The PDK used here is IHP SG13G2 with a modified .lib file: the timing, capacitance and power values were changed, while the .lef, .gds and wire RC files are unchanged. All results below are for the modified .lib, and differ from what the original PDK gives.

**config.mk**
```make
export PLATFORM = ihp-sg13g2
export DESIGN_NAME = rx_letter_buffer
export DESIGN_NICKNAME = d
export VERILOG_FILES = /design/src/rtl/rx_letter_buffer.sv
export SDC_FILE = /design/constraint.sdc
export NUM_CORES = 1
export LEC_CHECK = 0
export BUFFER_PORTS_ARGS = -buffer_cell sg13g2_buf_2
export CORE_ASPECT_RATIO = 1.2
export CORE_UTILIZATION = 54
export DETAILED_ROUTE_END_ITERATION = 16
export LIB_FILES = /design/modified/sg13g2_stdcell_typ_1p20V_25C.lib
export PLACE_DENSITY = 0.78
export SYNTH_ARGS = -nofsm -noshare
export SYNTH_HDL_FRONTEND = slang
export SYNTH_SLANG_ARGS = --single-unit
```
**constraint.sdc**
```tcl
create_clock -name clk_in -period 0.9 [get_ports clk_in]
set_input_delay 0.045 -clock clk_in [delete_from_list [all_inputs] [get_ports clk_in]]
set_output_delay 0.045 -clock clk_in [all_outputs]
set_load 0.005 [all_outputs]
```
**src/rtl/rx_letter_buffer.sv**
```systemverilog
// rtl/rx_letter_buffer.sv - elastic letter FIFO between IR decoder and Enigma decoder
module rx_letter_buffer #(
    parameter int DATA_WIDTH    = 5,
    parameter int DEPTH         = 16,
    parameter int ERR_WIDTH     = 3,
    parameter int CNT_WIDTH     = 8,
    parameter int OVERFLOW_MODE = 0
) (
    input  logic                         clk_in,
    input  logic                         rst_in,
    input  logic [DATA_WIDTH-1:0]        code_in,
    input  logic                         new_code_in,
    input  logic [ERR_WIDTH-1:0]         error_in,
    input  logic                         flush_in,
    input  logic                         ready_in,
    output logic [DATA_WIDTH-1:0]        data_out,
    output logic                         data_valid_out,
    output logic [$clog2(DEPTH+1)-1:0]   count_out,
    output logic                         full_out,
    output logic                         empty_out,
    output logic [CNT_WIDTH-1:0]         overflow_count_out,
    output logic [CNT_WIDTH-1:0]         error_count_out
);

    localparam int AW = $clog2(DEPTH);
    localparam int CW = $clog2(DEPTH+1);
    localparam logic [AW-1:0]        PTR_ONE  = AW'(1);
    localparam logic [CW-1:0]        OCC_ONE  = CW'(1);
    localparam logic [CW-1:0]        OCC_FULL = CW'(DEPTH);
    localparam logic [CNT_WIDTH-1:0] STAT_ONE = CNT_WIDTH'(1);
    localparam logic [CNT_WIDTH-1:0] STAT_MAX = {CNT_WIDTH{1'b1}};
    localparam bit                   OVERWRITE = (OVERFLOW_MODE == 1);

    logic [DATA_WIDTH-1:0] r_mem [DEPTH];
    logic [AW-1:0]         r_wr_ptr;
    logic [AW-1:0]         r_rd_ptr;
    logic [CW-1:0]         r_count;
    logic [CNT_WIDTH-1:0]  r_ovf_cnt;
    logic [CNT_WIDTH-1:0]  r_err_cnt;

    logic w_full;
    logic w_empty;
    logic w_push_req;
    logic w_err_strike;
    logic w_pop;
    logic w_write;
    logic w_overflow;
    logic w_rd_adv;

    assign w_full       = (r_count == OCC_FULL);
    assign w_empty      = (r_count == '0);
    assign w_push_req   = new_code_in && (error_in == '0);
    assign w_err_strike = new_code_in && (error_in != '0);
    assign w_pop        = !w_empty && ready_in;

    // A full buffer still accepts a code when a pop frees a slot, or always when overwriting.
    assign w_write    = w_push_req && !flush_in && (!w_full || w_pop || OVERWRITE);
    assign w_overflow = w_push_req && !flush_in && w_full && !w_pop;
    // In overwrite mode the oldest entry is sacrificed, so the read side advances too.
    assign w_rd_adv   = !flush_in && (w_pop || (w_overflow && OVERWRITE));

    // Storage array write port; contents are deliberately left unreset.
    always_ff @(posedge clk_in) begin
        if (w_write) begin
            r_mem[r_wr_ptr] <= code_in;
        end
    end

    // Pointer and occupancy bookkeeping, with flush taking priority over push/pop.
    always_ff @(posedge clk_in or posedge rst_in) begin
        if (rst_in) begin
            r_wr_ptr <= '0;
            r_rd_ptr <= '0;
            r_count  <= '0;
        end else if (flush_in) begin
            r_wr_ptr <= '0;
            r_rd_ptr <= '0;
            r_count  <= '0;
        end else begin
            if (w_write) begin
                r_wr_ptr <= r_wr_ptr + PTR_ONE;
            end
            if (w_rd_adv) begin
                r_rd_ptr <= r_rd_ptr + PTR_ONE;
            end
            if (w_write && !w_rd_adv) begin
                r_count <= r_count + OCC_ONE;
            end else if (!w_write && w_rd_adv) begin
                r_count <= r_count - OCC_ONE;
            end
        end
    end

    // Saturating debug statistics; flush leaves them alone.
    always_ff @(posedge clk_in or posedge rst_in) begin
        if (rst_in) begin
            r_ovf_cnt <= '0;
            r_err_cnt <= '0;
        end else begin
            if (w_overflow && (r_ovf_cnt != STAT_MAX)) begin
                r_ovf_cnt <= r_ovf_cnt + STAT_ONE;
            end
            if (w_err_strike && (r_err_cnt != STAT_MAX)) begin
                r_err_cnt <= r_err_cnt + STAT_ONE;
            end
        end
    end

    assign data_out           = w_empty ? '0 : r_mem[r_rd_ptr];
    assign data_valid_out     = !w_empty;
    assign count_out          = r_count;
    assign full_out           = w_full;
    assign empty_out          = w_empty;
    assign overflow_count_out = r_ovf_cnt;
    assign error_count_out    = r_err_cnt;

endmodule

```
**ihp-sg13g2_excerpts/config.mk**
```make
# Some lines of ihp-sg13g2/config.mk
# A value set with ?= is a default, which the design's own settings replace.
export DONT_USE_CELLS += \
sg13g2_lgcp_1 \
sg13g2_sighold \
sg13g2_slgcp_1 \
sg13g2_dfrbp_2
export CORE_MARGIN ?= 17.5
export PLACE_DENSITY ?= 0.65
export MIN_ROUTING_LAYER    ?= Metal2
export MAX_ROUTING_LAYER    ?= Metal5
```
**ihp-sg13g2_excerpts/tech.lef**
```lef
# Some lines of ihp-sg13g2/lef/sg13g2_tech.lef
LAYER Metal2
  TYPE ROUTING ;
  DIRECTION VERTICAL ;
  PITCH 0.48 ;
  WIDTH 0.20 ;
END Metal2
LAYER Metal3
  TYPE ROUTING ;
  DIRECTION HORIZONTAL ;
  PITCH 0.42 ;
  WIDTH 0.20 ;
END Metal3
LAYER Metal4
  TYPE ROUTING ;
  DIRECTION VERTICAL ;
  PITCH 0.48 ;
  WIDTH 0.20 ;
END Metal4
LAYER Metal5
  TYPE ROUTING ;
  DIRECTION HORIZONTAL ;
  PITCH 0.42 ;
  WIDTH 0.20 ;
END Metal5
# Some lines of ihp-sg13g2/lef/sg13g2_stdcell.lef
SITE CoreSite
  CLASS CORE ;
  SIZE 0.48 BY 3.78 ;
END CoreSite
```
**ihp-sg13g2_excerpts/setRC.tcl**
```tcl
# Some lines of ihp-sg13g2/setRC.tcl
# Resistance in kohm and capacitance in pF, per um of wire. Final timing uses extracted values instead.
set_layer_rc -layer Metal2 -resistance 2.53519E-03 -capacitance 1.69121E-04
set_layer_rc -layer Metal3 -resistance 1.54329E-03 -capacitance 1.82832E-04
set_layer_rc -layer Metal4 -resistance 6.31424E-04 -capacitance 1.66454E-04
set_layer_rc -layer Metal5 -resistance 6.84051E-04 -capacitance 8.57431E-05
set_wire_rc -signal -resistance 2.07259E-03 -capacitance 1.73072E-04
set_wire_rc -clock -resistance 2.48603E-03 -capacitance 1.44812E-04
```
**ihp-sg13g2_excerpts/modified/cells.lib**
```liberty
/* Modified .lib (not the original IHP SG13G2 values) */
/* An excerpt, not the whole library; the values are the modified ones that the flow read. Cells:
   for some kinds of gate, the type with the most total area after synthesis (run 1). Some cells of
   the worst setup path after layout (run 1) are included. Delay tables are given for some arcs of
   that path, cut to the rows and columns near its slews and loads. Of an arc's conditions, only
   those that set its delay on the path are kept. The other tables are samples, cut to their first
   index points. Everything else is left out. */
/* /design/modified/sg13g2_stdcell_typ_1p20V_25C.lib (modified) */
library (sg13g2_stdcell_typ_1p20V_25C) {
  delay_model : table_lookup;
  capacitive_load_unit (1,pf);
  leakage_power_unit : "1pW";
  time_unit : "1ns";
  voltage_unit : "1V";
  input_threshold_pct_fall : 50;
  input_threshold_pct_rise : 50;
  nom_voltage : 1.2;
  output_threshold_pct_fall : 50;
  output_threshold_pct_rise : 50;
  slew_lower_threshold_pct_fall : 20;
  slew_lower_threshold_pct_rise : 20;
  slew_upper_threshold_pct_fall : 80;
  slew_upper_threshold_pct_rise : 80;
  power_lut_template (POWER_7x7ds1) {
    variable_1 : input_transition_time;
    variable_2 : total_output_net_capacitance;
  }
  lu_table_template (TIMING_DELAY_7x7ds1) {
    variable_1 : input_net_transition;
    variable_2 : total_output_net_capacitance;
  }
  power_lut_template (passive_POWER_7x1ds1) {
    variable_1 : input_transition_time;
  }
  cell (sg13g2_a221oi_1) {
    area : 14.5152;
    cell_leakage_power : 75.7709;
    pin (Y) {
      direction : "output";
      function : "!((A1*A2)+(B1*B2)+C1)";
      max_capacitance : 0.3;
      timing () {
        related_pin : "A1";
        timing_sense : negative_unate;
        timing_type : combinational;
        cell_rise (TIMING_DELAY_7x7ds1) {
          index_1 ("0.0186, 0.0966");
          index_2 ("0.001, 0.0234");
          values ( \
            "0.0918394, 0.264321", \
            "0.116218, 0.290508" \
          );
        }
      }
    }
    pin (A1) {
      direction : "input";
      capacitance : 0.00299622;
      rise_capacitance : 0.00297066;
      fall_capacitance : 0.00302177;
    }
    pin (A2) {
      direction : "input";
      capacitance : 0.00303249;
      rise_capacitance : 0.00308127;
      fall_capacitance : 0.00298373;
    }
    pin (B1) {
      direction : "input";
      capacitance : 0.00295378;
      rise_capacitance : 0.00294537;
      fall_capacitance : 0.00296218;
    }
    pin (B2) {
      direction : "input";
      capacitance : 0.0030508;
      rise_capacitance : 0.0031161;
      fall_capacitance : 0.0029855;
    }
    pin (C1) {
      direction : "input";
      capacitance : 0.00288446;
      rise_capacitance : 0.0029627;
      fall_capacitance : 0.00280621;
    }
  }
  cell (sg13g2_and2_1) {
    area : 9.072;
    pin (X) {
      direction : "output";
      function : "(A*B)";
      max_capacitance : 0.3;
      timing () {
        related_pin : "A";
        timing_sense : positive_unate;
        timing_type : combinational;
        cell_fall (TIMING_DELAY_7x7ds1) {
          index_1 ("0.0186, 0.0966");
          index_2 ("0.001, 0.0234");
          values ( \
            "0.0428492, 0.0853465", \
            "0.0683525, 0.111909" \
          );
        }
      }
    }
    pin (A) {
      direction : "input";
      capacitance : 0.00310192;
      rise_capacitance : 0.00310413;
      fall_capacitance : 0.0030997;
    }
    pin (B) {
      direction : "input";
      capacitance : 0.00309407;
      rise_capacitance : 0.00315919;
      fall_capacitance : 0.00302894;
    }
  }
  cell (sg13g2_and4_1) {
    area : 14.5152;
    cell_leakage_power : 75.9545;
    pin (X) {
      direction : "output";
      function : "(A*B*C*D)";
      max_capacitance : 0.3;
    }
    pin (A) {
      direction : "input";
      capacitance : 0.00289112;
      rise_capacitance : 0.00287481;
      fall_capacitance : 0.00290743;
    }
    pin (B) {
      direction : "input";
      capacitance : 0.00304486;
      rise_capacitance : 0.00308692;
      fall_capacitance : 0.0030028;
    }
    pin (C) {
      direction : "input";
      capacitance : 0.00303925;
      rise_capacitance : 0.00309266;
      fall_capacitance : 0.00298584;
    }
    pin (D) {
      direction : "input";
      capacitance : 0.00304896;
      rise_capacitance : 0.00311389;
      fall_capacitance : 0.00298402;
    }
  }
  cell (sg13g2_buf_1) {
    area : 7.2576;
    cell_leakage_power : 66.1902;
    pin (X) {
      direction : "output";
      function : "A";
      max_capacitance : 0.3;
    }
    pin (A) {
      direction : "input";
      capacitance : 0.00230866;
      rise_capacitance : 0.00233858;
      fall_capacitance : 0.00227873;
    }
  }
  cell (sg13g2_buf_2) {
    area : 9.072;
    pin (X) {
      direction : "output";
      function : "A";
      max_capacitance : 0.6;
      timing () {
        related_pin : "A";
        timing_sense : positive_unate;
        timing_type : combinational;
        cell_rise (TIMING_DELAY_7x7ds1) {
          index_1 ("0.0966, 0.174, 0.3294");
          index_2 ("0.0468, 0.078");
          values ( \
            "0.118601, 0.150077", \
            "0.137109, 0.168633", \
            "0.165396, 0.196407" \
          );
        }
        cell_fall (TIMING_DELAY_7x7ds1) {
          index_1 ("0.0186, 0.0966, 0.174");
          index_2 ("0.001, 0.0468, 0.078");
          values ( \
            "0.0439543, 0.088249, 0.113548", \
            "0.0700767, 0.115307, 0.140668", \
            "0.087251, 0.133853, 0.159324" \
          );
        }
      }
    }
    pin (A) {
      direction : "input";
      capacitance : 0.00267165;
      rise_capacitance : 0.00271626;
      fall_capacitance : 0.00262703;
    }
  }
  cell (sg13g2_dfrbpq_1) {
    area : 48.9888;
    cell_leakage_power : 444.149;
    pin (Q) {
      direction : "output";
      function : "IQ";
      max_capacitance : 0.3;
    }
    pin (CLK) {
      direction : "input";
      capacitance : 0.00318513;
      rise_capacitance : 0.00341475;
      fall_capacitance : 0.00291724;
      internal_power () {
        rise_power (passive_POWER_7x1ds1) {
          index_1 ("0.0186, 0.0966");
          values ( \
            "0.0101631, 0.00980766" \
          );
        }
      }
    }
    pin (D) {
      direction : "input";
      capacitance : 0.00163256;
      rise_capacitance : 0.00162096;
      fall_capacitance : 0.00164418;
    }
    pin (RESET_B) {
      direction : "input";
      capacitance : 0.00584966;
      rise_capacitance : 0.00586108;
      fall_capacitance : 0.00584014;
    }
    ff (IQ,IQN) {
      clear : "RESET_B'";
      clocked_on : "CLK";
      next_state : "D";
    }
  }
  cell (sg13g2_dfrbpq_2) {
    area : 50.8032;
    pin (Q) {
      direction : "output";
      function : "IQ";
      max_capacitance : 0.6;
      timing () {
        related_pin : "CLK";
        timing_sense : non_unate;
        timing_type : rising_edge;
        cell_rise (TIMING_DELAY_7x7ds1) {
          index_1 ("0.0186, 0.0966");
          index_2 ("0.001, 0.0468, 0.078");
          values ( \
            "0.11891, 0.169864, 0.200791", \
            "0.14557, 0.196517, 0.227421" \
          );
        }
      }
    }
    pin (CLK) {
      direction : "input";
      capacitance : 0.00319592;
      rise_capacitance : 0.00342593;
      fall_capacitance : 0.00292757;
    }
    pin (D) {
      direction : "input";
      capacitance : 0.00163677;
      rise_capacitance : 0.00162533;
      fall_capacitance : 0.00164823;
    }
    pin (RESET_B) {
      direction : "input";
      capacitance : 0.00590033;
      rise_capacitance : 0.00591224;
      fall_capacitance : 0.0058904;
    }
    ff (IQ,IQN) {
      clear : "RESET_B'";
      clocked_on : "CLK";
      next_state : "D";
    }
  }
  cell (sg13g2_inv_1) {
    area : 5.4432;
    cell_leakage_power : 49.7725;
    pin (Y) {
      direction : "output";
      function : "!(A)";
      max_capacitance : 0.3;
      timing () {
        related_pin : "A";
        timing_sense : negative_unate;
        timing_type : combinational;
        cell_rise (TIMING_DELAY_7x7ds1) {
          index_1 ("0.0186, 0.0966");
          index_2 ("0.001, 0.0234, 0.039");
          values ( \
            "0.0160405, 0.0662196, 0.0999469", \
            "0.0310701, 0.0993556, 0.134427" \
          );
        }
      }
    }
    pin (A) {
      direction : "input";
      capacitance : 0.00352696;
      rise_capacitance : 0.00359062;
      fall_capacitance : 0.00346332;
    }
  }
  cell (sg13g2_mux2_1) {
    area : 18.144;
    cell_leakage_power : 187.218;
    pin (X) {
      direction : "output";
      function : "(!S*A0)+(S*A1)";
      max_capacitance : 0.3;
      internal_power () {
        related_pin : "S";
        rise_power (POWER_7x7ds1) {
          index_1 ("0.0186, 0.0966");
          index_2 ("0.001, 0.0234, 0.039");
          values ( \
            "0.00671681, 0.00699845, 0.0070188", \
            "0.00664922, 0.00691658, 0.0069598" \
          );
        }
      }
    }
    pin (A0) {
      direction : "input";
      capacitance : 0.00372594;
      rise_capacitance : 0.00378283;
      fall_capacitance : 0.00366903;
    }
    pin (A1) {
      direction : "input";
      capacitance : 0.00386538;
      rise_capacitance : 0.00392205;
      fall_capacitance : 0.00380871;
    }
    pin (S) {
      direction : "input";
      capacitance : 0.00676742;
      rise_capacitance : 0.00682943;
      fall_capacitance : 0.0067054;
    }
  }
  cell (sg13g2_mux4_1) {
    area : 38.1024;
    pin (X) {
      direction : "output";
      function : "(A0*(!S0*!S1))+(A1*(S0*!S1))+(A2*(!S0*S1))+(A3*(S0*S1))";
      max_capacitance : 0.3;
      timing () {
        related_pin : "A0";
        timing_sense : positive_unate;
        timing_type : combinational;
        cell_fall (TIMING_DELAY_7x7ds1) {
          index_1 ("0.0186, 0.0966, 0.174");
          index_2 ("0.001, 0.0234, 0.039");
          values ( \
            "0.0928621, 0.138734, 0.16175", \
            "0.111359, 0.157454, 0.180222", \
            "0.125774, 0.172211, 0.195055" \
          );
        }
      }
      timing () {
        related_pin : "S1";
        timing_sense : negative_unate;
        timing_type : combinational;
        when : "(A0 * !A2 * !S0)";
        cell_fall (TIMING_DELAY_7x7ds1) {
          index_1 ("0.0186, 0.0966");
          index_2 ("0.001, 0.0234, 0.039");
          values ( \
            "0.0623906, 0.10888, 0.13175", \
            "0.0822208, 0.127982, 0.150926" \
          );
        }
      }
    }
    pin (A0) {
      direction : "input";
      capacitance : 0.00372842;
      rise_capacitance : 0.00378668;
      fall_capacitance : 0.00367015;
    }
    pin (A1) {
      direction : "input";
      capacitance : 0.00369805;
      rise_capacitance : 0.00375274;
      fall_capacitance : 0.00364338;
    }
    pin (A2) {
      direction : "input";
      capacitance : 0.00372661;
      rise_capacitance : 0.00378255;
      fall_capacitance : 0.00367066;
    }
    pin (A3) {
      direction : "input";
      capacitance : 0.00380937;
      rise_capacitance : 0.00386374;
      fall_capacitance : 0.00375497;
    }
    pin (S0) {
      direction : "input";
      capacitance : 0.0110534;
      rise_capacitance : 0.0131731;
      fall_capacitance : 0.00893365;
    }
    pin (S1) {
      direction : "input";
      capacitance : 0.00672419;
      rise_capacitance : 0.00679822;
      fall_capacitance : 0.00665015;
    }
  }
  cell (sg13g2_nand3_1) {
    area : 9.072;
    cell_leakage_power : 83.6974;
    pin (Y) {
      direction : "output";
      function : "!(A*B*C)";
      max_capacitance : 0.3;
      timing () {
        related_pin : "A";
        timing_sense : negative_unate;
        timing_type : combinational;
        cell_rise (TIMING_DELAY_7x7ds1) {
          index_1 ("0.0186, 0.0966, 0.174");
          index_2 ("0.001, 0.0234, 0.039");
          values ( \
            "0.0222882, 0.0777669, 0.115385", \
            "0.042886, 0.11516, 0.153987", \
            "0.053107, 0.144875, 0.188177" \
          );
        }
      }
      internal_power () {
        related_pin : "C";
        rise_power (POWER_7x7ds1) {
          index_1 ("0.0186, 0.0966, 0.174");
          index_2 ("0.001, 0.0234, 0.039");
          values ( \
            "0.00174628, 0.00175513, 0.00172571", \
            "0.00158863, 0.00167591, 0.0016716", \
            "0.0016331, 0.00163402, 0.00165763" \
          );
        }
      }
    }
    pin (A) {
      direction : "input";
      capacitance : 0.00267819;
      rise_capacitance : 0.00271164;
      fall_capacitance : 0.00264473;
    }
    pin (B) {
      direction : "input";
      capacitance : 0.00279883;
      rise_capacitance : 0.00289687;
      fall_capacitance : 0.00270079;
    }
    pin (C) {
      direction : "input";
      capacitance : 0.00277063;
      rise_capacitance : 0.00288323;
      fall_capacitance : 0.00265802;
    }
  }
  cell (sg13g2_nor2_1) {
    area : 7.2576;
    cell_leakage_power : 65.5096;
    pin (Y) {
      direction : "output";
      function : "!(A+B)";
      max_capacitance : 0.3;
      timing () {
        related_pin : "A";
        timing_sense : negative_unate;
        timing_type : combinational;
        cell_rise (TIMING_DELAY_7x7ds1) {
          index_1 ("0.0186, 0.0966");
          index_2 ("0.001, 0.0234");
          values ( \
            "0.0335583, 0.138334", \
            "0.0524885, 0.163232" \
          );
        }
      }
    }
    pin (A) {
      direction : "input";
      capacitance : 0.00337515;
      rise_capacitance : 0.00334352;
      fall_capacitance : 0.00340679;
    }
    pin (B) {
      direction : "input";
      capacitance : 0.00324016;
      rise_capacitance : 0.00332197;
      fall_capacitance : 0.00315833;
    }
  }
  cell (sg13g2_o21ai_1) {
    area : 9.072;
    cell_leakage_power : 56.988;
    pin (Y) {
      direction : "output";
      function : "!((A1+A2)*B1)";
      max_capacitance : 0.3;
      timing () {
        related_pin : "A1";
        timing_sense : negative_unate;
        timing_type : combinational;
        cell_rise (TIMING_DELAY_7x7ds1) {
          index_1 ("0.0186, 0.0966");
          index_2 ("0.001, 0.0234, 0.039");
          values ( \
            "0.051468, 0.172193, 0.254858", \
            "0.0734182, 0.197145, 0.280027" \
          );
        }
      }
    }
    pin (A1) {
      direction : "input";
      capacitance : 0.00343898;
      rise_capacitance : 0.00353346;
      fall_capacitance : 0.0033445;
    }
    pin (A2) {
      direction : "input";
      capacitance : 0.00340741;
      rise_capacitance : 0.00359809;
      fall_capacitance : 0.00321673;
    }
    pin (B1) {
      direction : "input";
      capacitance : 0.00327382;
      rise_capacitance : 0.00336561;
      fall_capacitance : 0.00318203;
    }
  }
  cell (sg13g2_or4_1) {
    area : 14.5152;
    cell_leakage_power : 83.153;
    pin (X) {
      direction : "output";
      function : "(A+B+C+D)";
      max_capacitance : 0.3;
      timing () {
        related_pin : "A";
        timing_sense : positive_unate;
        timing_type : combinational;
        cell_rise (TIMING_DELAY_7x7ds1) {
          index_1 ("0.0186, 0.0966");
          index_2 ("0.001, 0.0234");
          values ( \
            "0.035126, 0.0713393", \
            "0.0575276, 0.0936614" \
          );
        }
      }
    }
    pin (A) {
      direction : "input";
      capacitance : 0.00339008;
      rise_capacitance : 0.00340734;
      fall_capacitance : 0.00337283;
    }
    pin (B) {
      direction : "input";
      capacitance : 0.00327127;
      rise_capacitance : 0.00331725;
      fall_capacitance : 0.0032253;
    }
    pin (C) {
      direction : "input";
      capacitance : 0.00322835;
      rise_capacitance : 0.00329513;
      fall_capacitance : 0.00316158;
    }
    pin (D) {
      direction : "input";
      capacitance : 0.0031208;
      rise_capacitance : 0.00325741;
      fall_capacitance : 0.00298419;
    }
  }
  cell (sg13g2_tiehi) {
    area : 7.2576;
    cell_leakage_power : 26.7104;
    pin (L_HI) {
      direction : "output";
      function : "1";
    }
  }
  cell (sg13g2_xnor2_1) {
    area : 14.5152;
    cell_leakage_power : 120.756;
    pin (Y) {
      direction : "output";
      function : "!(A^B)";
      max_capacitance : 0.3;
      timing () {
        related_pin : "A";
        timing_sense : non_unate;
        timing_type : combinational;
        cell_rise (TIMING_DELAY_7x7ds1) {
          index_1 ("0.0186, 0.0966, 0.174");
          index_2 ("0.001, 0.0234");
          values ( \
            "0.0380773, 0.13049", \
            "0.0573565, 0.153008", \
            "0.069333, 0.172457" \
          );
        }
      }
    }
    pin (A) {
      direction : "input";
      capacitance : 0.00539692;
      rise_capacitance : 0.00542878;
      fall_capacitance : 0.00536506;
    }
    pin (B) {
      direction : "input";
      capacitance : 0.00488478;
      rise_capacitance : 0.00490523;
      fall_capacitance : 0.00486433;
    }
  }
}
```
Results with the modified .lib:
After elaboration in Yosys (flattened, before gate mapping)
Memory sizes are Yosys's and may differ from the RTL's.
Index checks and enable logic that the tools add are counted.
{"block": "op_classes", "addsub": 6, "n_eq_ne": 3, "mux": 10, "reduce_logical": 25}
{"cell": "5-bit 2-to-1 mux", "count": 4}
{"cell": "8-bit by 1-bit adder with 8-bit output, second input constant", "count": 2}
{"cell": "4-bit 2-to-1 mux", "count": 4}
{"cell": "8-bit != test, second input constant", "count": 2}
{"cell": "1-bit logical AND", "count": 12}
{"cell": "4-bit by 1-bit adder with 4-bit output, second input constant", "count": 2}
{"cell": "1-bit zero test", "count": 6}
{"cell": "3-bit nonzero test", "count": 2}
{"cell": "5-bit by 1-bit adder with 5-bit output, second input constant", "count": 1}
{"cell": "5-bit == test, second input constant", "count": 1}
{"cell": "5-bit zero test", "count": 1}
{"cell": "5-bit by 1-bit subtractor with 5-bit output, second input constant", "count": 1}
{"cell": "2-bit nonzero test", "count": 2}
{"cell": "3-bit zero test", "count": 1}
{"cell": "1-bit 2-to-1 mux", "count": 2}
{"cell": "1-bit logical OR", "count": 1}
{"block": "totals", "register_bits": 29, "ram_bits": 80, "in_bits": 13, "out_inout_bits": 29, "word_cells": 50, "memories": 1}
{"memory": "r_mem", "depth": 16, "word_bits": 5, "read_ports": 1, "rd_clocked_by_memory_dff": 0, "write_ports": 1, "line_no": "34", "rtl": "logic [DATA_WIDTH-1:0] r_mem [DEPTH];"}

Longest topological paths before layout
Gate-level depths: netlist (run 1).
{"block": "logic_depth", "ltp_word": 10, "depth_mapped": 9, "mapped_depth_nobuf": 6}

Worst setup path before layout (run 1)
Ideal clock, no wire load.
{"block": "synth_path", "path_kind": "reg2reg", "start": "register r_count[0] (netlist: count_out[0])", "end": "memory r_mem[3][0]", "setup_time_ns": 0.083, "arrival_ns": 0.785, "t_required_ns": 0.817, "setup_slack_ns": 0.032, "path_stages_with_launch": 10, "path_buffers": 4, "period_less_slack_ns": 0.868, "path_cell_list": "dfrbpq_1 > buf_8 > nor4_2 > nand3_1 > buf_4 > nand3_1 > buf_2 > nand2b_1 > buf_2 > mux2_1"}
{"block": "synth_via", "elab_chain_cells": 7, "word_cells_on_any_way": 9, "classes_between": "eq/ne (1); mux (2); reduce/logical (6)"}
{"item": "start, declared", "line_no": "37", "rtl": "logic [CW-1:0] r_count;"}
{"item": "start signal, assigned", "line_no": "87", "rtl": "r_count <= r_count + OCC_ONE;"}
{"item": "start signal, assigned", "line_no": "89", "rtl": "r_count <= r_count - OCC_ONE;"}
{"item": "5-bit zero test", "line_no": "51", "rtl": "assign w_empty = (r_count == '0);"}
{"item": "1-bit zero test", "line_no": "54", "rtl": "assign w_pop = !w_empty && ready_in;"}
{"item": "1-bit logical AND", "line_no": "54"}
{"item": "1-bit logical OR *", "line_no": "57", "rtl": "assign w_write = w_push_req && !flush_in && (!w_full || w_pop || OVERWRITE);"}
{"item": "1-bit logical AND *", "line_no": "57"}
{"item": "1-bit 2-to-1 mux *", "line_no": "64", "rtl": "if (w_write) begin"}
{"item": "1-bit 2-to-1 mux (not written as such) *", "line_no": "65", "rtl": "r_mem[r_wr_ptr] <= code_in;"}
{"item": "end, declared", "line_no": "34"}
Mark *: on every way between the ends. The rest lies on a longest branch, timed or not.

Worst setup path after layout (run 1)
{"block": "layout_path", "start": "register r_rd_ptr[2]", "end": "output port data_out[1]"}
{"block": "layout_via", "elab_chain_cells": 2}
{"item": "start, declared", "line_no": "36", "rtl": "logic [AW-1:0] r_rd_ptr;"}
{"item": "start signal, assigned", "line_no": "84", "rtl": "r_rd_ptr <= r_rd_ptr + PTR_ONE;"}
{"item": "memory read 16 x 5 bit"}
{"item": "5-bit 2-to-1 mux", "line_no": "109", "rtl": "assign data_out = w_empty ? '0 : r_mem[r_rd_ptr];"}
{"item": "end, declared", "line_no": "16", "rtl": "output logic [DATA_WIDTH-1:0] data_out,"}
No other way between the ends.

Use of the excerpt's cells after synthesis (run 1)
{"cell": "dfrbpq_1", "count": 109, "area_um2": 5339.8}
{"cell": "mux2_1", "count": 83, "area_um2": 1506.0}
{"cell": "mux4_1", "count": 25, "area_um2": 952.6}
{"cell": "nand3_1", "count": 18, "area_um2": 163.3}
{"cell": "buf_1", "count": 22, "area_um2": 159.7}
{"cell": "nor2_1", "count": 21, "area_um2": 152.4}
{"cell": "buf_2", "count": 16, "area_um2": 145.2}
{"cell": "xnor2_1", "count": 10, "area_um2": 145.2}
{"cell": "and4_1", "count": 8, "area_um2": 116.1}
{"cell": "and2_1", "count": 9, "area_um2": 81.6}
{"cell": "o21ai_1", "count": 9, "area_um2": 81.6}
{"cell": "inv_1", "count": 12, "area_um2": 65.3}
{"cell": "a221oi_1", "count": 3, "area_um2": 43.5}
{"cell": "or4_1", "count": 2, "area_um2": 29.0}
{"cell": "tiehi", "count": 1, "area_um2": 7.3}
{"cell": "other types (21)", "count": 70, "area_um2": 814.6}
{"cell": "total", "count": 418, "area_um2": 9803.2}

Worst setup path after layout (run 1), arc by arc
Loads are pin plus wire capacitance. Wire resistance can move a delay away from a plain table lookup.
{"block": "layout_path_start", "path_kind": "reg2out", "launch_clk_at_ns": 0.2042}
{"cell": "dfrbpq_2", "pins": "CLK -> Q", "edges": "rise -> rise", "wire_delay_in_ns": 0.0000, "input_slew_ns": 0.0191, "load_cap_pF": 0.0747, "arc_delay_ns": 0.1959, "out_arrival_ns": 0.4001}
{"cell": "buf_2", "pins": "A -> X", "edges": "rise -> rise", "wire_delay_in_ns": 0.0011, "input_slew_ns": 0.1116, "load_cap_pF": 0.0522, "arc_delay_ns": 0.1273, "out_arrival_ns": 0.5285}
{"cell": "mux4_1", "pins": "S1 -> X", "edges": "rise -> fall", "wire_delay_in_ns": 0.0002, "input_slew_ns": 0.0815, "load_cap_pF": 0.0128, "arc_delay_ns": 0.1025, "out_arrival_ns": 0.6312}
{"cell": "mux4_1", "pins": "A0 -> X", "edges": "fall -> fall", "wire_delay_in_ns": 0.0003, "input_slew_ns": 0.0395, "load_cap_pF": 0.0045, "arc_delay_ns": 0.1049, "out_arrival_ns": 0.7364}
{"cell": "and2_1", "pins": "A -> X", "edges": "fall -> fall", "wire_delay_in_ns": 0.0000, "input_slew_ns": 0.0255, "load_cap_pF": 0.0106, "arc_delay_ns": 0.0632, "out_arrival_ns": 0.7997}
{"cell": "buf_2", "pins": "A -> X", "edges": "fall -> fall", "wire_delay_in_ns": 0.0002, "input_slew_ns": 0.0320, "load_cap_pF": 0.0074, "arc_delay_ns": 0.0546, "out_arrival_ns": 0.8545}
{"block": "layout_path_end", "arrival_ns": 0.8546, "t_required_ns": 0.8550, "setup_slack_ns": 0.0004}

Results with the modified .lib:
==> results of run 1 <==
==> what timing repair did <==
action,in CTS,in global routing
hold buffers,5,0
pin swaps,4,11
endpoints found under the hold margin,14,0
setup buffers,8,11
resized for setup,14,19
endpoints found under the setup margin,41,73
==> flip-flops by register name, summed over array words and instances, names as in the netlist <==
signal and count:
count_out 5, error_count_out 8, overflow_count_out 8, r_mem 80, r_rd_ptr 4, r_wr_ptr 4
==> worst max-delay path, delay by kind of cell (launching register included) <==
family,cells,cell delay [ns]
multiplexers,2,0.20
flip-flops,1,0.20
AND/OR/NAND/NOR,1,0.06
buffers and inverters,2,0.18
==> metrics by stage <==
step | power [mW] | hold slack, ns | cells | TNS [ns]
floorplan | 6.81 | 0.159 | 497 | 0
global placement | 7.04 | 0.181 | 558 | -0.0224
detailed placement | 7.05 | 0.184 | 558 | -0.0681
CTS | 11.0 | 0.0346 | 591 | -0.0642
global route | 11.2 | 0.0473 | 596 | -1.76
finish | 10.9 | 0.0491 | 596 | 0
==> where the power goes <==
part | internal, mW | switching [mW]
Combinational | 0.298 | 0.302
Sequential | 6.31 | 0.148
Clock | 2.46 | 1.42
==> layer usage <==
layer | share of wire | GRT usage | wire (um) | vias up
Metal1 | - | - | - | 1877
Metal2 | 0.58 | 0.218 | 9890 | 1598
Metal3 | 0.38 | 0.109 | 6510 | 85
Metal4 | 0.033 | 0.00245 | 566 | 0
Metal5 | 0 | 0 | 0 | -
==> cell usage in the layout (no fill, tap or decap), drive strengths merged, types with 3 or more instances in the layout <==
| master | n |
|---|---|
| a21oi | 3 |
| a221oi | 3 |
| and2 | 10 |
| and4 | 8 |
| buf | 135 |
| dfrbpq | 109 |
| dlygate4sd3 | 5 |
| inv | 16 |
| mux2 | 83 |
| mux4 | 25 |
| nand2 | 12 |
| nand2b | 3 |
| nand3 | 18 |
| nand4 | 6 |
| nor2 | 24 |
| nor2b | 6 |
| nor3 | 9 |
| nor4 | 5 |
| o21ai | 9 |
| tiehi | 80 |
| xnor2 | 10 |
| xor2 | 9 |
==> area by class of cell <==
| type | count | area (um2) |
|---|---|---|
| Fill cell | 728 | 5500 |
| Sequential cell | 109 | 5350 |
| Multi-Input combinational cell | 251 | 3980 |
| Timing Repair Buffer | 123 | 1330 |
| Clock buffer | 17 | 749 |
| Tie cell | 80 | 581 |
| Inverter | 13 | 74.4 |
| Clock inverter | 3 | 16.3 |
==> worst min path at each step <==
stage,slack [ns],cells after the start,to
2_1_floorplan,0.16,0,count_out[4]
3_3_place_gp,0.18,2,r_mem[13][0]$_DFFE_PP_
3_5_place_dp,0.18,2,r_mem[13][0]$_DFFE_PP_
4_1_cts,0.03,5,error_count_out[7]$_DFFE_PP0P_
5_1_grt,0.05,5,error_count_out[7]$_DFFE_PP0P_
6_report,0.05,5,error_count_out[7]$_DFFE_PP0P_
==> kinds of logic after synthesis <==
family | count (synthesis)
xor+xnor | 19
mux | 108
other cells | 1
simple gates | 106
buf+inv | 57
compound gates | 18
flops | 109
==> flow_summary.json, run 1 <==
{
  "ir_worst_vdd_v": 0.0246,
  "drive_gt1_frac": 0.203,
  "path_clk_slew_ns": 0.02,
  "clk_latency_ns": 0.20,
  "overflow": 0,
  "cts_tree": "built",
  "finalHoldViolCount": 0,
  "synth_flop_cell": "dfrbpq_1",
  "cts_buffers": 17,
  "finalSetupViolCount": 0,
  "crit_path_start": "r_rd_ptr[2]$_DFFE_PP0P_",
  "detail-route-antenna-nets": 0,
  "status": "finished with violations",
  "initial_core_util": 0.558,
  "yosys.area_share.simple": 0.106,
  "grt_pass1_vias": 3722,
  "core_um2": 17600,
  "reg2reg_depth": 7,
  "crit_arrival_ns": 0.85,
  "r2r_slack_ns": 0.03,
  "cap_viol_max_count": 0,
  "drc_errors": 0,
  "h-tree-depth": 4,
  "yosys_warnings": 1,
  "post-synth-top-count-cell": "dfrbpq_1",
  "grt_antenna_before_repair": 0,
  "ys_top_cells_by_area": "dfrbpq_1, mux2_1, mux4_1, nand3_1, buf_1",
  "crit_path_end": "data_out[1]",
  "hpwlAfterDp_mm": 12.5,
  "worst_pin_slew_ns": 0.189,
  "p_leak_nw": 245,
  "ys_top_cells_by_count": "dfrbpq_1, mux2_1, mux4_1",
  "cts_root_buf": "buf_8",
  "std_cell_rows": 38,
  "netlist_area_um2": 9800,
  "layout.nets": 608,
  "first_pass_iters": 4,
  "grt_max_degree": 17,
  "cellPowerDensity_nw_per_um2": 905,
  "wl_per_cell_um": 28.5,
  "rsz0062_at_grt": "yes",
  "clock_path_buffers": 2,
  "drv_fanout": 1,
  "crit_fanout": 8,
  "slowest_stage": "dfrbpq_2",
  "syn_to_final_growth_pct": 23.3,
  "hp-start": "new_code_in",
  "synthXorXnorAreaFrac": 0.0281,
  "syn_area_per_cell_um2": 23.5,
  "clock-sinks": 109,
  "grt_util_all_layers": 0.0798,
  "setup_ws_ns": 0.000415,
  "ios": 42,
  "yosysUniqueCellTypes": 36,
  "slew_viol_final": 0,
  "synth.yosys.seq_area_share": 0.545,
  "slowest_delay_ns": 0.20,
  "utilization": 0.687,
  "synth-compound-area-share": 0.0192,
  "finClkSkew_ns": 0.00537,
  "yosys.area.top_type": "dfrbpq_1",
  "crit_path_end_kind": "output port",
  "vias": 3560,
  "post-place-ws_ns": -0.0407,
  "syn_inst": 418,
  "port_buffers": 41,
  "max_slew_margin": 0.925,
  "die_h_um": 183,
  "fin_crit_sh": 1.00,
  "worstPathCellList": "buf_2, mux4_1, mux4_1, and2_1, buf_2",
  "critPathLaunchType": "flop",
  "grt_pass1_wl_mm": 25.8,
  "drt-initial-drc-count": 156,
  "fmax_ghz": 1.11,
  "hp-class": "input port to flop",
  "ys_seq_elements": 109,
  "postLayoutCellArea_um2": 12100,
  "worstSetupPathType": "flop to output port",
  "violations": "fanout limit",
  "die_area_um2": 28800,
  "netlist.area_leader.share": 0.545,
  "period_minus_slack_ns": 0.900,
  "die_w_um": 158,
  "drt-total-wl_mm": 17.0,
  "muxShareOfSynthArea": 0.251,
  "rr_endpoint": "r_mem[0][2]$_DFFE_PP_",
  "num_tap_cells": 0,
  "routabilityCongestion": 0.458,
  "via_per_inst": 5.97,
  "dpl_cell_area_um2": 11000,
  "required_ns": 0.85,
  "reg2reg_from": "count_out[0]$_DFFE_PP0P_",
  "synth_comb_area_leader": "multiplexers",
  "antenna_cells": 0
}
Note: power is estimated with default switching activity, not from simulation.
==> run 2, diff against run 1 <==
ABC_AREA = 1   (was unset)
CORE_ASPECT_RATIO = unset   (was 1.2)
PLACE_DENSITY = 0.87   (was 0.78)
Results with the modified .lib:
==> run 2 against run 1 <==
The flow finishes with violations (fanout limit, setup timing). Non-clock buffer count increased by 75. Fmax decreased by 15%. Clock skew decreased by 0.0023 ns. Sequential share of layout area decreased by 1.5 points. Utilization increased by 4.6 points. Wire length increased by 26%. Largest power group unchanged.
==> flow_summary.json, run 2 <==
{
  "status": "finished with violations",
  "violations": "fanout limit, setup timing",
  "grt_pass1_wl_mm": 30.8,
  "drc_errors": 0,
  "ys_top_cells_by_count": "nand2_1, dfrbpq_1, o21ai_1",
  "crit_path_start": "r_rd_ptr[0]$_DFFE_PP0P_",
  "cpLargestDelayFamily": "flip-flops",
  "drv_fanout": 1,
  "grt_antenna_before_repair": 0,
  "rsz0062_at_grt": "yes",
  "clk_latency_ns": 0.24,
  "drive_gt1_frac": 0.239,
  "final_cell_mix": "buf_1, dfrbpq_1, o21ai_1",
  "grt_pass1_vias": 4706,
  "initial_core_util": 0.563,
  "metal4_length_mm": 1.46,
  "utilization": 0.734,
  "port_buffers": 41,
  "clock_path_buffers": 2,
  "synth_flop_cell": "dfrbpq_1",
  "path_clk_slew_ns": 0.03,
  "worst_pin_slew_ns": 0.196,
  "setup_ws_ns": -0.156,
  "slowest_delay_ns": 0.19,
  "die_w_um": 168,
  "ir_worst_vdd_v": 0.0152,
  "ys_top_cells_by_area": "dfrbpq_1, o21ai_1, nand2_1, nand3_1, inv_1",
  "num-fill-cells": 693,
  "synth.yosys.seq_area_share": 0.555,
  "antenna_cells": 0,
  "routabilityCongestion": 0.483,
  "post-place-ws_ns": -0.0472,
  "netlist.area_leader.share": 0.555,
  "yosys_warnings": 1,
  "layout_commonest_cell": "buf_1",
  "std_cell_rows": 34,
  "finClkSkew_ns": 0.00306,
  "layout.nets": 863,
  "critPathLaunchType": "flop",
  "syn_inst": 591,
  "metal2Wirelength_mm": 11.4,
  "crit_fanout": 7,
  "ios": 42,
  "cts_tree": "built",
  "slew_viol_final": 0,
  "yosysUniqueCellTypes": 35,
  "fin_crit_sh": 1.17,
  "syn_to_final_growth_pct": 30.4,
  "clock-sinks": 109,
  "vias": 5147,
  "grt_util_all_layers": 0.0953,
  "cap_viol_max_count": 0,
  "regMostFlops": "r_mem",
  "fmax_ghz": 0.947,
  "die_area_um2": 28400,
  "via_per_inst": 5.96,
  "num_tap_cells": 0,
  "crit_arrival_ns": 1.01,
  "overflow": 0,
  "drt-total-wl_mm": 21.3,
  "worstPathCellList": "buf_2, mux2_1, a221oi_1, nor3_2, nor2_2, nor2_2, buf_2",
  "die_h_um": 168,
  "required_ns": 0.85,
  "drt-initial-drc-count": 418,
  "netlist_area_um2": 9610,
  "max_slew_margin": 0.922,
  "detail-route-antenna-nets": 0,
  "slowest_stage": "dfrbpq_2",
  "core_um2": 17100,
  "syn_area_per_cell_um2": 16.3,
  "cellPowerDensity_nw_per_um2": 940,
  "hpwlAfterDp_mm": 14.5,
  "ys_seq_elements": 109,
  "crit_path_end_kind": "output port",
  "reg2reg_from": "count_out[2]$_DFFE_PP0P_",
  "metal3_length_mm": 8.50,
  "p_leak_nw": 215,
  "worstSetupPathType": "flop to output port",
  "cp_num_buf_inv": 2,
  "finalSetupViolCount": 47,
  "cts_root_buf": "buf_4",
  "period_minus_slack_ns": 1.06,
  "wl_per_cell_um": 24.7,
  "post-synth-top-count-cell": "nand2_1",
  "first_pass_iters": 4,
  "hp-start": "code_in[2]",
  "finalHoldViolCount": 0,
  "h-tree-depth": 4,
  "grt_max_degree": 17,
  "largest_reg_flops": 80,
  "yosys.area.top_type": "dfrbpq_1",
  "cts_buffers": 17,
  "hp-class": "input port to flop"
}
[run 2: worst paths after layout]
| check | end | slack [ns] | cells past startpoint |
|---|---|---|---|
| min in group asynchronous | overflow_count_out[6]$_DFFE_PP0P_ | 0.05 | 2 |
| max in group asynchronous | r_wr_ptr[2]$_DFFE_PP0P_ | 0.62 | 3 |
| min | r_mem[11][2]$_DFFE_PP_ | 0.01 | 3 |
| min reg2reg | r_mem[5][2]$_DFFE_PP_ | 0.21 | 2 |
| max reg2reg | count_out[4]$_DFFE_PP0P_ | -0.08 | 13 |
| max | data_out[1] | -0.16 | 7 |
[run 2: metal layers]
layer,part of all wire,global-route usage,vias up
Metal1,-,-,2505
Metal2,0.53,0.254,2388
Metal3,0.40,0.137,249
Metal4,0.069,0.00498,5
Metal5,0.0012,0,-
[run 2: logic make-up (layout without fill, tap and decap cells)]
logic type             count (synthesis)  count (layout)  synth area share
other                                  1              80          0.000755
AO/OA/AOI/OAI                        130             130             0.131
flip-flops                           109             109             0.555
XOR/XNOR                              15              15            0.0227
multiplexers                           8               8            0.0151
buffers and inverters                 81             274            0.0600
AND/OR/NAND/NOR                      247             247             0.215
[run 2: area by class of cell]
type,instances,area [um2],area share
Timing Repair Buffer,198,1910,0.152
Multi-Input combinational cell,400,3930,0.313
Clock buffer,29,479,0.0382
Tie cell,80,581,0.0463
Inverter,44,269,0.0214
Clock inverter,3,16.3,0.00130
Sequential cell,109,5350,0.427
[run 2: worst register-to-register path, stage delays in order (launching register included)]
cell and delay, ns:
dfrbpq_2 0.13, or2_2 0.07, inv_2 0.02, nand2_2 0.05, nor2_2 0.06, nor2b_2 0.05, nor2_2 0.11, nor2_2 0.06
a21oi_2 0.10, nand2_2 0.06, nand2_2 0.03, nand2_2 0.04, xnor2_1 0.09, nor2b_2 0.04
[run 2: where the power goes]
part           switching, mW  total, mW  internal [mW]
sequential             0.162       6.65           6.49
combinational           1.48       2.47          0.989
clock                   1.28       2.67           1.39
[run 2: metrics by stage]
| stage | cell area (um2) | power, mW | hold slack (ns) | std cells | setup TNS [ns] |
|---|---|---|---|---|---|
| after global placement | 11100 | 8.51 | 0.195 | 775 | -0.0185 |
| final | 12500 | 11.8 | 0.0135 | 863 | -1.57 |
| after global routing | 12500 | 12.3 | -0.00111 | 863 | -5.56 |
| after detailed placement | 11100 | 8.63 | 0.199 | 775 | -0.498 |
| after floorplan | 10200 | 7.66 | 0.133 | 670 | -0.0539 |
| after CTS | 11900 | 11.5 | 0.000366 | 826 | -0.922 |
[run 2: timing repair]
item / 4_1_cts / 5_1_grt
endpoints found under the setup margin: 25 / 89
endpoints found under the hold margin: 4 / 0
hold buffers: 2 / 0
setup buffers: 17 / 42
gates cloned: 0 / 0
pin swaps: 15 / 34
gates resized for setup: 17 / 94
